===== src/rtl/regbank_wb_arbiter.sv =====
// Round-robin writeback arbiter for a single register-bank write port, with x0 suppression
// and read-port forwarding. Define REGBANK_WB_ARB_STATS_EN to add stall/drop counters.
module regbank_wb_arbiter #(
  parameter int DATA_WIDTH = 32,
  parameter int ADDR_WIDTH = 5,
  parameter int NUM_REQ    = 3
) (
  input  logic                           clk_i,
  input  logic                           rst_i,
  input  logic [NUM_REQ-1:0]             req_valid_i,
  output logic [NUM_REQ-1:0]             req_ready_o,
  input  logic [NUM_REQ*ADDR_WIDTH-1:0]  req_addr_i,
  input  logic [NUM_REQ*DATA_WIDTH-1:0]  req_data_i,
  output logic                           we_o,
  output logic [ADDR_WIDTH-1:0]          waddr_o,
  output logic [DATA_WIDTH-1:0]          wdata_o,
`ifdef REGBANK_WB_ARB_STATS_EN
  output logic [31:0]                    stall_cnt_o,
  output logic [31:0]                    drop_cnt_o,
`endif
  input  logic [ADDR_WIDTH-1:0]          r0addr_i,
  input  logic [DATA_WIDTH-1:0]          r0data_i,
  output logic [DATA_WIDTH-1:0]          r0data_o,
  input  logic [ADDR_WIDTH-1:0]          r1addr_i,
  input  logic [DATA_WIDTH-1:0]          r1data_i,
  output logic [DATA_WIDTH-1:0]          r1data_o
);

  localparam int              PTR_W    = $clog2(NUM_REQ);
  localparam logic [PTR_W-1:0] LAST_IDX = PTR_W'(NUM_REQ - 1);

  logic [PTR_W-1:0]      rr_ptr;
  logic [NUM_REQ-1:0]    grant_p0;
  logic                  found_p0;
  logic                  xfer_p0;
  logic [PTR_W-1:0]      win_idx_p0;
  logic [ADDR_WIDTH-1:0] win_addr_p0;
  logic [DATA_WIDTH-1:0] win_data_p0;

  logic                  we_p1;
  logic [ADDR_WIDTH-1:0] waddr_p1;
  logic [DATA_WIDTH-1:0] wdata_p1;

  function automatic logic [DATA_WIDTH-1:0] forward(
    input logic [ADDR_WIDTH-1:0] addr,
    input logic [DATA_WIDTH-1:0] raw,
    input logic                  wr_en,
    input logic [ADDR_WIDTH-1:0] wr_addr,
    input logic [DATA_WIDTH-1:0] wr_data
  );
    if (addr == '0)
      return '0;
    if (wr_en && (wr_addr == addr))
      return wr_data;
    return raw;
  endfunction

  // Stage p0: the first pass covers rr_ptr..NUM_REQ-1, the second wraps to 0..rr_ptr-1
  always_comb begin
    grant_p0    = '0;
    found_p0    = 1'b0;
    win_idx_p0  = '0;
    win_addr_p0 = '0;
    win_data_p0 = '0;
    for (int k = 0; k < NUM_REQ; k++) begin
      if (!found_p0 && req_valid_i[k] && (PTR_W'(k) >= rr_ptr)) begin
        found_p0    = 1'b1;
        grant_p0[k] = 1'b1;
        win_idx_p0  = PTR_W'(k);
        win_addr_p0 = req_addr_i[k*ADDR_WIDTH +: ADDR_WIDTH];
        win_data_p0 = req_data_i[k*DATA_WIDTH +: DATA_WIDTH];
      end
    end
    for (int k = 0; k < NUM_REQ; k++) begin
      if (!found_p0 && req_valid_i[k]) begin
        found_p0    = 1'b1;
        grant_p0[k] = 1'b1;
        win_idx_p0  = PTR_W'(k);
        win_addr_p0 = req_addr_i[k*ADDR_WIDTH +: ADDR_WIDTH];
        win_data_p0 = req_data_i[k*DATA_WIDTH +: DATA_WIDTH];
      end
    end
  end

  // Gating with reset keeps grants off while reset is held, before any clock edge
  assign req_ready_o = rst_i ? grant_p0 : '0;
  assign xfer_p0     = found_p0 & rst_i;

  // Stage p1: registered write toward the bank
  always_ff @(posedge clk_i or negedge rst_i) begin
    if (!rst_i) begin
      rr_ptr   <= '0;
      we_p1    <= 1'b0;
      waddr_p1 <= '0;
      wdata_p1 <= '0;
    end else begin
      we_p1 <= 1'b0;
      if (xfer_p0) begin
        rr_ptr   <= (win_idx_p0 == LAST_IDX) ? '0 : win_idx_p0 + 1'b1;
        we_p1    <= |win_addr_p0;
        waddr_p1 <= win_addr_p0;
        wdata_p1 <= win_data_p0;
      end
    end
  end

  assign we_o    = we_p1;
  assign waddr_o = waddr_p1;
  assign wdata_o = wdata_p1;

  assign r0data_o = forward(r0addr_i, r0data_i, we_p1, waddr_p1, wdata_p1);
  assign r1data_o = forward(r1addr_i, r1data_i, we_p1, waddr_p1, wdata_p1);

`ifdef REGBANK_WB_ARB_STATS_EN
  logic stall_p0;
  logic drop_p0;
  logic [31:0] stall_cnt;
  logic [31:0] drop_cnt;

  assign stall_p0 = |(req_valid_i & ~grant_p0);
  assign drop_p0  = xfer_p0 && (win_addr_p0 == '0);

  always_ff @(posedge clk_i or negedge rst_i) begin
    if (!rst_i) begin
      stall_cnt <= '0;
      drop_cnt  <= '0;
    end else begin
      if (stall_p0)
        stall_cnt <= stall_cnt + 32'd1;
      if (drop_p0)
        drop_cnt <= drop_cnt + 32'd1;
    end
  end

  assign stall_cnt_o = stall_cnt;
  assign drop_cnt_o  = drop_cnt;
`endif

endmodule


===== config.mk =====
export PLATFORM = ihp-sg13g2
export DESIGN_NAME = regbank_wb_arbiter
export DESIGN_NICKNAME = d
export VERILOG_FILES = /design/src/rtl/regbank_wb_arbiter.sv
export SDC_FILE = /design/constraint.sdc
export NUM_CORES = 1
export LEC_CHECK = 0
export ABC_AREA = 0
export BUFFER_PORTS_ARGS = -buffer_cell sg13g2_buf_1
export CORE_MARGIN = 20
export CORE_UTILIZATION = 40
export DETAILED_ROUTE_END_ITERATION = 16
export PLACE_DENSITY = 0.82
export SYNTH_ARGS = -nofsm -noshare
export SYNTH_HDL_FRONTEND = slang
export SYNTH_SLANG_ARGS = --single-unit

===== constraint.sdc =====
create_clock -name clk_i -period 2.25 [get_ports clk_i]
set_input_delay 0.45 -clock clk_i [delete_from_list [all_inputs] [get_ports clk_i]]
set_output_delay 0.45 -clock clk_i [all_outputs]
set_load 0.01 [all_outputs]

==> results of run 1 <==
-- logic make-up after synthesis --
family          synth area share (%)
mux                             1.22
flops                           33.0
simple gates                    24.7
xor+xnor                        2.44
buf+inv                         7.84
compound gates                  30.8
-- layer usage --
layer,track usage (%),vias to the layer above,part of all wire [%]
Metal5,0,-,0
Metal2,28.9,2127,50
Metal1,-,2313,-
Metal4,0.313,0,4.7
Metal3,17.7,191,45
-- per-stage QoR --
| step | hold WS, ps | util [%] |
|---|---|---|
| detailed placement | 319 | 58.7 |
| global placement | 305 | 58.5 |
| CTS | 331 | 59.6 |
| finish | 330 | 59.6 |
| floorplan | 289 | - |
| global route | 351 | 59.6 |
-- synthesized netlist by cell type --
cell,n
xor2_1,8
buf_8,2
nor4_1,5
a22oi_1,37
and2_1,5
mux2_1,4
o21ai_1,7
or2_1,1
nand2b_1,64
buf_1,17
nor2_1,2
xnor2_1,2
a21o_1,34
dfrbpq_1,40
inv_1,11
buf_4,5
a21oi_1,100
buf_2,18
and3_1,2
a221oi_1,2
nor2b_1,3
nand2_1,98
-- worst max-delay path, stage by stage --
cell and delay [ps]:
buf_1 70, xor2_1 100, nor4_1 150, and3_1 340, buf_8 150, buf_2 110, nand2_1 70, a21oi_1 100
buf_1 120
-- sequential cells by signal (all words and copies together) (netlist names) --
name,count
rr_ptr,2
waddr_o,5
wdata_o,32
we_o,1
-- path summary, 6_finish.rpt --
check / start / endpoint / slack [ps] / depth (start not counted)
min in group asynchronous: rst_i / waddr_o[1] / 680 / 2
min: rr_ptr[0] / rr_ptr[0] / 330 / 2
max in group asynchronous: rst_i / wdata_o[31] / 1000 / 4
max: r0addr_i[3] / r0data_o[7] / 130 / 9
min reg2reg: rr_ptr[0] / rr_ptr[0] / 330 / 2
max reg2reg: rr_ptr[1] / wdata_o[12] / 550 / 9
-- power by group through the flow --
stage	sequential, mW	combinational (mW)	clock [mW]
global placement	1.22	0.595	0
finish	1.21	0.624	0.304
CTS	1.21	0.625	0.309
global route	1.22	0.682	0.332
detailed placement	1.22	0.621	0
floorplan	1.21	0.306	0
-- area by class of cell --
class / instances / area (sq um)
repair buffers: 368 / 2810
flip-flops and latches: 40 / 1960
multi-input cells: 374 / 3520
fillers: 836 / 5750
clock buffers: 9 / 131
inverters: 11 / 59.9
==> run metrics, run 1 <==
outcome finished, final reports clean; wire length on Metal2 11700 um; Lkg Pwr 395 nW; unrepaired setup endpoints after global routing false; CTS tree built; vias in the first global route 4507; Critical Path RT 1800 ps; final instance area 0.00848 sq mm; relative slew slack 81.8%; most frequent cells in the layout buf_1 (347), a21oi_1 (100), nand2_1 (98); CTS sink count 40; post-route setup slack 131 ps; power density cells 252 mW/mm^2; nets 994; Clock Power Share 14.2%; CTS resizes 0; Final Cycle Share 94.2%; Crit Path Class in -> out; worst skew pair latency 230 ps; vias per std cell 5.77; Period minus WS final 2120 ps; Setup crit end kind primary output; Max clock buf depth 2; Core ar. 0.0142 sq mm; CP Max Fanout 8; Sequential Power Share 56.6%; total gr overflow 0; Setup TNS 0 ps; Syn-to-layout area delta 42.6%; Peak VDD IR 6.47 mV; total placed cells including tap cells 794; Distinct cells, synth 22; crit path DAT 1670 ps; share of cells above drive strength 1 3.74%; internal power 1.55 mW; final wirelength 23200 um; first-pass GRT wire length 33500 um; # Taps 0; Max-Cap Viols 0; total track usage 11.4%; hold violation count in the final report 0; Initial Util 41.8%; Die Y 162 um; Slew Viols, Final 0; worst clock skew 6.04 ps; # port buffers 294; yosys warns 1; wire length per cell 29.0 um; Synth Register Bits 40; H-tree depth 3; Peak Freq 0.472 GHz; Setup Buffers After CTS 0; TritonCTS buffer count 9; pre-CTS setup slack 33.6 ps; hold_buf cts 0; non-filler instance count after layout 802; Least-Margin Pin Slew 456 ps; Metal3 routed WL 10500 um; syn_nets 657; post-synth top area share 33.0%; final setup vio count 0; Comb pwr share 29.2%; # rows 31; drt first pass iters 4; Metal4 wire len 1080 um; commonest non-fill, non-tap cell in the layout buf_1; largest net degree at the start of global routing 9; cells after synthesis 467; dpl cell area 0.00835 sq mm; sw frac 27.5%; IO Count 295; sw power 587 uW; Syn Area/Cell 12.7 sq um; Power, Total 2.14 mW; largest area contributor in the synthesized netlist dfrbpq_1; worst hold path class reg -> reg; Die ar. 0.0262 sq mm; pins over their fanout limit 0; diode count 0; die width 162 um; Initial DRC Count 279; Detail Route Antenna Nets 0; routability congestion estimate 0.646; CTS root buf buf_4; Mapped Area 0.00595 sq mm; DRC Markers 0; top cells by area, synth dfrbpq_1 (33%), a21oi_1 (15%), nand2_1 (12%); initial antenna violation count 0; Via Count 4631; Seq/Total Area, Yosys 33.0%; CTS clock-pin slew for the worst setup and hold paths 40 ps; hpwl dp 20500 um; Startpoint Class input port
No activity file was read; power rests on OpenSTA's default activity.
==> inputs of run 2 (changes only) <==
==> constraint.sdc (replaced) <==
create_clock -name clk_i -period 2.25 [get_ports clk_i]
set_input_delay 0.45 -clock clk_i [delete_from_list [all_inputs] [get_ports clk_i]]
set_output_delay 0.45 -clock clk_i [all_outputs]
set_load 0.1 [all_outputs]
==> run metrics, run 2 (same netlist as run 1, synthesis figures left out) <==
Die ar. 0.0262 sq mm (unchanged); H-tree depth 3 (unchanged); pins over their fanout limit 0 (unchanged); critical path's most frequent cell buf_1; total placed cells including tap cells 794 (unchanged); total track usage 12.1% (+0.74 points); worst r2r dst wdata_o[1]; Setup TNS 0 ps (unchanged); Initial DRC Count 302 (+8.2%); Slowest-stage cell, CP nor4_1; Crit Path Class in -> out; r2r startpoint rr_ptr[1]; worst hold path class reg -> reg; worst skew pair latency 220 ps (about the same); Max-Cap Viols 0 (unchanged); initial antenna violation count 0 (unchanged); hold_buf cts 0 (unchanged); nets 995 (+0.10%); final setup vio count 0 (unchanged); Period minus WS final 2120 ps (-4.33 ps); hpwl dp 21500 um (+4.9%); Least-Margin Pin Slew 446 ps (-10.4 ps); # port buffers 294 (unchanged); largest net degree at the start of global routing 9 (unchanged); internal reg-to-reg setup slack 680 ps (+130 ps); CP Max Fanout 7 (-1); crit path DAT 1670 ps (about the same); Peak VDD IR 5.46 mV (-16%); DRC Markers 0 (unchanged); # Taps 0 (unchanged); die width 162 um (unchanged); Startpoint Class input port; TritonCTS buffer count 9 (unchanged); drt first pass iters 4 (unchanged); share of cells above drive strength 1 18.6% (+15 points); Setup Buffers After CTS 0 (unchanged); Die Y 162 um (unchanged); Core ar. 0.0142 sq mm (unchanged); Setup crit end kind primary output; Metal3 usage 17.8% (+0.040 points); Initial Util 41.8% (unchanged); routing usage on Metal2 32.1% (+3.2 points); Lkg Pwr 361 nW (-8.6%); IO Count 295 (unchanged); CTS sink count 40 (unchanged); routability congestion estimate 0.641 (-0.70%); total gr overflow 0 (unchanged); Metal4 Usage GRT 0.418% (+0.10 points); reg2reg path depth 8 (-1); CTS root buf buf_4; max reg flops 32 (unchanged); vias in the first global route 4543 (+0.80%); Largest stage delay, worst path 210 ps (-130 ps); hold_sp rr_ptr[0]; Max clock buf depth 2 (unchanged); Peak Freq 0.473 GHz (+0.20%); unrepaired setup endpoints after global routing false; worst clock skew 5.53 ps (-0.504 ps); vias per std cell 5.81 (+0.59%); wire length per cell 30.3 um (+4.4%); relative slew slack 82.2% (+0.42 points); final wirelength 24300 um (+4.5%); CP endpoint r0data_o[2]; Slew Viols, Final 0 (unchanged); outcome finished, final reports clean; Critical Path RT 1800 ps (about the same); CTS tree built; Via Count 4664 (+0.71%); cell chain of the critical path buf_1, xor2_1, nor4_1, and3_1, buf_1, buf_1, nand2_1, a21oi_2, buf_8; commonest non-fill, non-tap cell in the layout buf_1; non-filler instance count after layout 803 (+0.12%); Syn-to-layout area delta 66.2%; CTS resizes 0 (unchanged); CTS clock-pin slew for the worst setup and hold paths 40 ps (about the same); power density cells 306 mW/mm^2 (+21%); Filler Cell Count 688 (-18%); hold violation count in the final report 0 (unchanged); first-pass GRT wire length 35300 um (+5.4%); Final Cycle Share 94.0% (-0.19 points); diode count 0 (unchanged); # rows 31 (unchanged); most frequent cells in the layout buf_1 (293), nand2_1 (98), buf_8 (72); Detail Route Antenna Nets 0 (unchanged); Most Used Layer, Global Route Metal2; CP Launch Point r0addr_i[4]
==> run 2: layout make-up <==
| class | count | area (sq um) | area share [%] |
|---|---|---|---|
| Clock buffer | 9 | 131 | 1.32 |
| Inverter | 11 | 59.9 | 0.606 |
| Multi-Input combinational cell | 374 | 3870 | 39.1 |
| Sequential cell | 40 | 1960 | 19.8 |
| Timing Repair Buffer | 369 | 3870 | 39.1 |
==> run 2: worst min path at each step <==
stage / depth (start not counted) / end
6_report: 2 / rr_ptr[0]
2_1_floorplan: 2 / rr_ptr[0]
3_3_place_gp: 2 / rr_ptr[0]
3_5_place_dp: 1 / wdata_o[21]
5_1_grt: 1 / wdata_o[23]
4_1_cts: 2 / waddr_o[3]
==> run 2: critical path: cells and delay by family <==
| family | cells | cell delay (ps) |
|---|---|---|
| xor gates and xnor gates | 1 | 120 |
| buffers and inverters | 4 | 500 |
| and+or+nand+nor | 3 | 490 |
| AOI/OAI and AO/OA | 1 | 90 |
==> run 2: routing by layer <==
layer   wire length (um)  share of wire (%)
Metal4              1490                6.1
Metal2             12500                 51
Metal3             10300                 42
Metal5                 0                  0
==> run 2: through the flow <==
stage | total power, mW | hold slack, ps | util (%) | instance area (sq um) | setup slack [ps]
floorplan | 2.23 | 292 | - | 6290 | 219
global placement | 2.69 | 300 | 68.5 | 9750 | 203
detailed placement | 2.72 | 334 | 68.5 | 9750 | 146
CTS | 3.03 | 345 | 69.5 | 9880 | 139
global route | 3.14 | 362 | 69.5 | 9880 | 36.2
finish | 3.02 | 340 | 69.5 | 9880 | 135
==> run 2: power breakdown <==
part           total (mW)  switching, mW  internal (mW)
logic                1.50           1.06          0.444
registers            1.21         0.0923           1.12
clock network       0.309          0.162          0.147
total                3.02           1.32           1.71
==> inputs of run 3 (changes only) <==
==> constraint.sdc (replaced) <==
create_clock -name clk_i -period 2.1 [get_ports clk_i]
set_input_delay 0.42 -clock clk_i [delete_from_list [all_inputs] [get_ports clk_i]]
set_output_delay 0.42 -clock clk_i [all_outputs]
set_load 0.1 [all_outputs]
==> run metrics, run 3 (same netlist as run 1, synthesis figures left out) <==
wire length per cell 30.6 um (+1.2%); Lkg Pwr 357 nW (-1.2%); post-route setup slack 108 ps (-27.3 ps); relative slew slack 82.3% (+0.12 points); most frequent cells in the layout buf_1 (284), nand2_1 (98), buf_8 (72); CTS root buf buf_4; Final Cycle Share 94.9%; hpwl dp 22000 um (+2.2%); Metal3 routed WL 10100 um (-1.9%); Top delay family on crit path buffers and inverters; initial antenna violation count 0 (unchanged); Least-Margin Pin Slew 443 ps (-2.90 ps); CP Max Fanout 8 (+1); IO Count 295 (unchanged); nets 996 (+0.10%); commonest non-fill, non-tap cell in the layout buf_1; Period minus WS final 1990 ps; worst hold path class reg -> reg; hold violation count in the final report 0 (unchanged); Metal3 usage 17.3% (-0.44 points); unrepaired setup endpoints after global routing false; Crit Path Class in -> out; die width 162 um (unchanged); first-pass GRT wire length 35600 um (+0.88%); Metal4 Usage GRT 0.122% (-0.30 points); cell chain of the critical path buf_1, xor2_1, nor4_1, and3_2, buf_2, buf_2, nand2_1, a21oi_2, buf_8; Slew Viols, Final 0 (unchanged); Die ar. 0.0262 sq mm (unchanged); H-tree depth 3 (unchanged); Power, Total 3.24 mW (+7.2%); worst skew pair latency 230 ps (about the same); drt first pass iters 5 (+1); Setup TNS 0 ps (unchanged); total placed cells including tap cells 794 (unchanged); Metal4 wire len 1210 um (-19%); crit path DAT 1570 ps (-100 ps); Via Count 4683 (+0.41%); Largest stage delay, worst path 200 ps (about the same); hold_buf cts 0 (unchanged); total gr overflow 0 (unchanged); worst clock skew 4.96 ps (-0.574 ps); Initial Util 41.8% (unchanged); routing usage on Metal2 33.7% (+1.6 points); final instance area 0.00993 sq mm (+0.44%); final wirelength 24600 um (+1.3%); TritonCTS buffer count 9 (unchanged); critical path's most frequent cell buf_2; Max clock buf depth 2 (unchanged); Most Used Layer, Global Route Metal2; vias per std cell 5.82 (+0.28%); total track usage 12.3% (+0.16 points); Peak VDD IR 5.26 mV (-3.8%); wire length on Metal2 13300 um (+6.3%); Initial DRC Count 337 (+12%); final setup vio count 0 (unchanged); CP Buf/Inv Count 4 (unchanged); post-layout util 69.8% (+0.31 points); power density cells 327 mW/mm^2 (+6.7%); Core ar. 0.0142 sq mm (unchanged); Startpoint Class input port; non-filler instance count after layout 804 (+0.12%); max reg flops 32 (unchanged); dpl cell area 0.00977 sq mm (+0.13%); largest net degree at the start of global routing 9 (unchanged); Slowest-stage cell, CP and3_2; # port buffers 294 (unchanged); Peak Freq 0.502 GHz; share of cells above drive strength 1 20.1% (+1.6 points); vias in the first global route 4582 (+0.86%); Hold Slack 325 ps (-14.6 ps); Max-Cap Viols 0 (unchanged); CTS clock-pin slew for the worst setup and hold paths 40 ps (about the same); Setup crit end kind primary output; CTS sink count 40 (unchanged); outcome finished, final reports clean; pre-CTS setup slack -26.8 ps (-173 ps); DRC Markers 0 (unchanged); diode count 0 (unchanged); Die Y 162 um (unchanged); # rows 31 (unchanged); routability congestion estimate 0.634 (-1.1%); pins over their fanout limit 0 (unchanged); Syn-to-layout area delta 67.0%; Critical Path RT 1680 ps (-120 ps); CTS tree built; # Taps 0 (unchanged); Detail Route Antenna Nets 0 (unchanged)
[run 3: metal layers]
metal / share of wire, % / up-vias
Metal2: 54 / 2153
Metal3: 41 / 214
Metal4: 4.9 / 0
Metal1: - / 2316
Metal5: 0 / -
[run 3: layout make-up]
cell class | count | area [sq um]
clock buffer | 9 | 131
fill | 691 | 4300
sequential | 40 | 1960
multi-input combinational | 374 | 3880
inverter | 11 | 59.9
timing repair buffer | 370 | 3900
[run 3: final timing paths]
kind	from	end	slack, ps	cells past startpoint
worst min-delay path	rr_ptr[0]	rr_ptr[0]	330	2
worst max register to register	rr_ptr[1]	wdata_o[28]	550	8
worst max-delay path	r0addr_i[3]	r0data_o[2]	110	9
max in group asynchronous	rst_i	wdata_o[1]	950	4
worst min register to register	rr_ptr[0]	rr_ptr[0]	330	2
min in group asynchronous	rst_i	wdata_o[10]	620	2
[run 3: timing repair]
item | CTS | global route
endpoints found under the setup margin | 4 | 19
setup buffers | 1 | 0
pin swaps | 1 | 0
gates resized for setup | 0 | 7
[run 3: where the power goes]
part	switching (mW)	internal (mW)
combinational	1.14	0.481
clock	0.168	0.157
sequential	0.100	1.20
[run 3: worst reg2reg max path: stages, from the launching register on]
cell,delay (ps)
dfrbpq_1,220
a21o_1,130
a221oi_1,170
buf_1,190
buf_2,190
buf_1,200
a22oi_1,140
a21oi_1,110
a21o_1,90
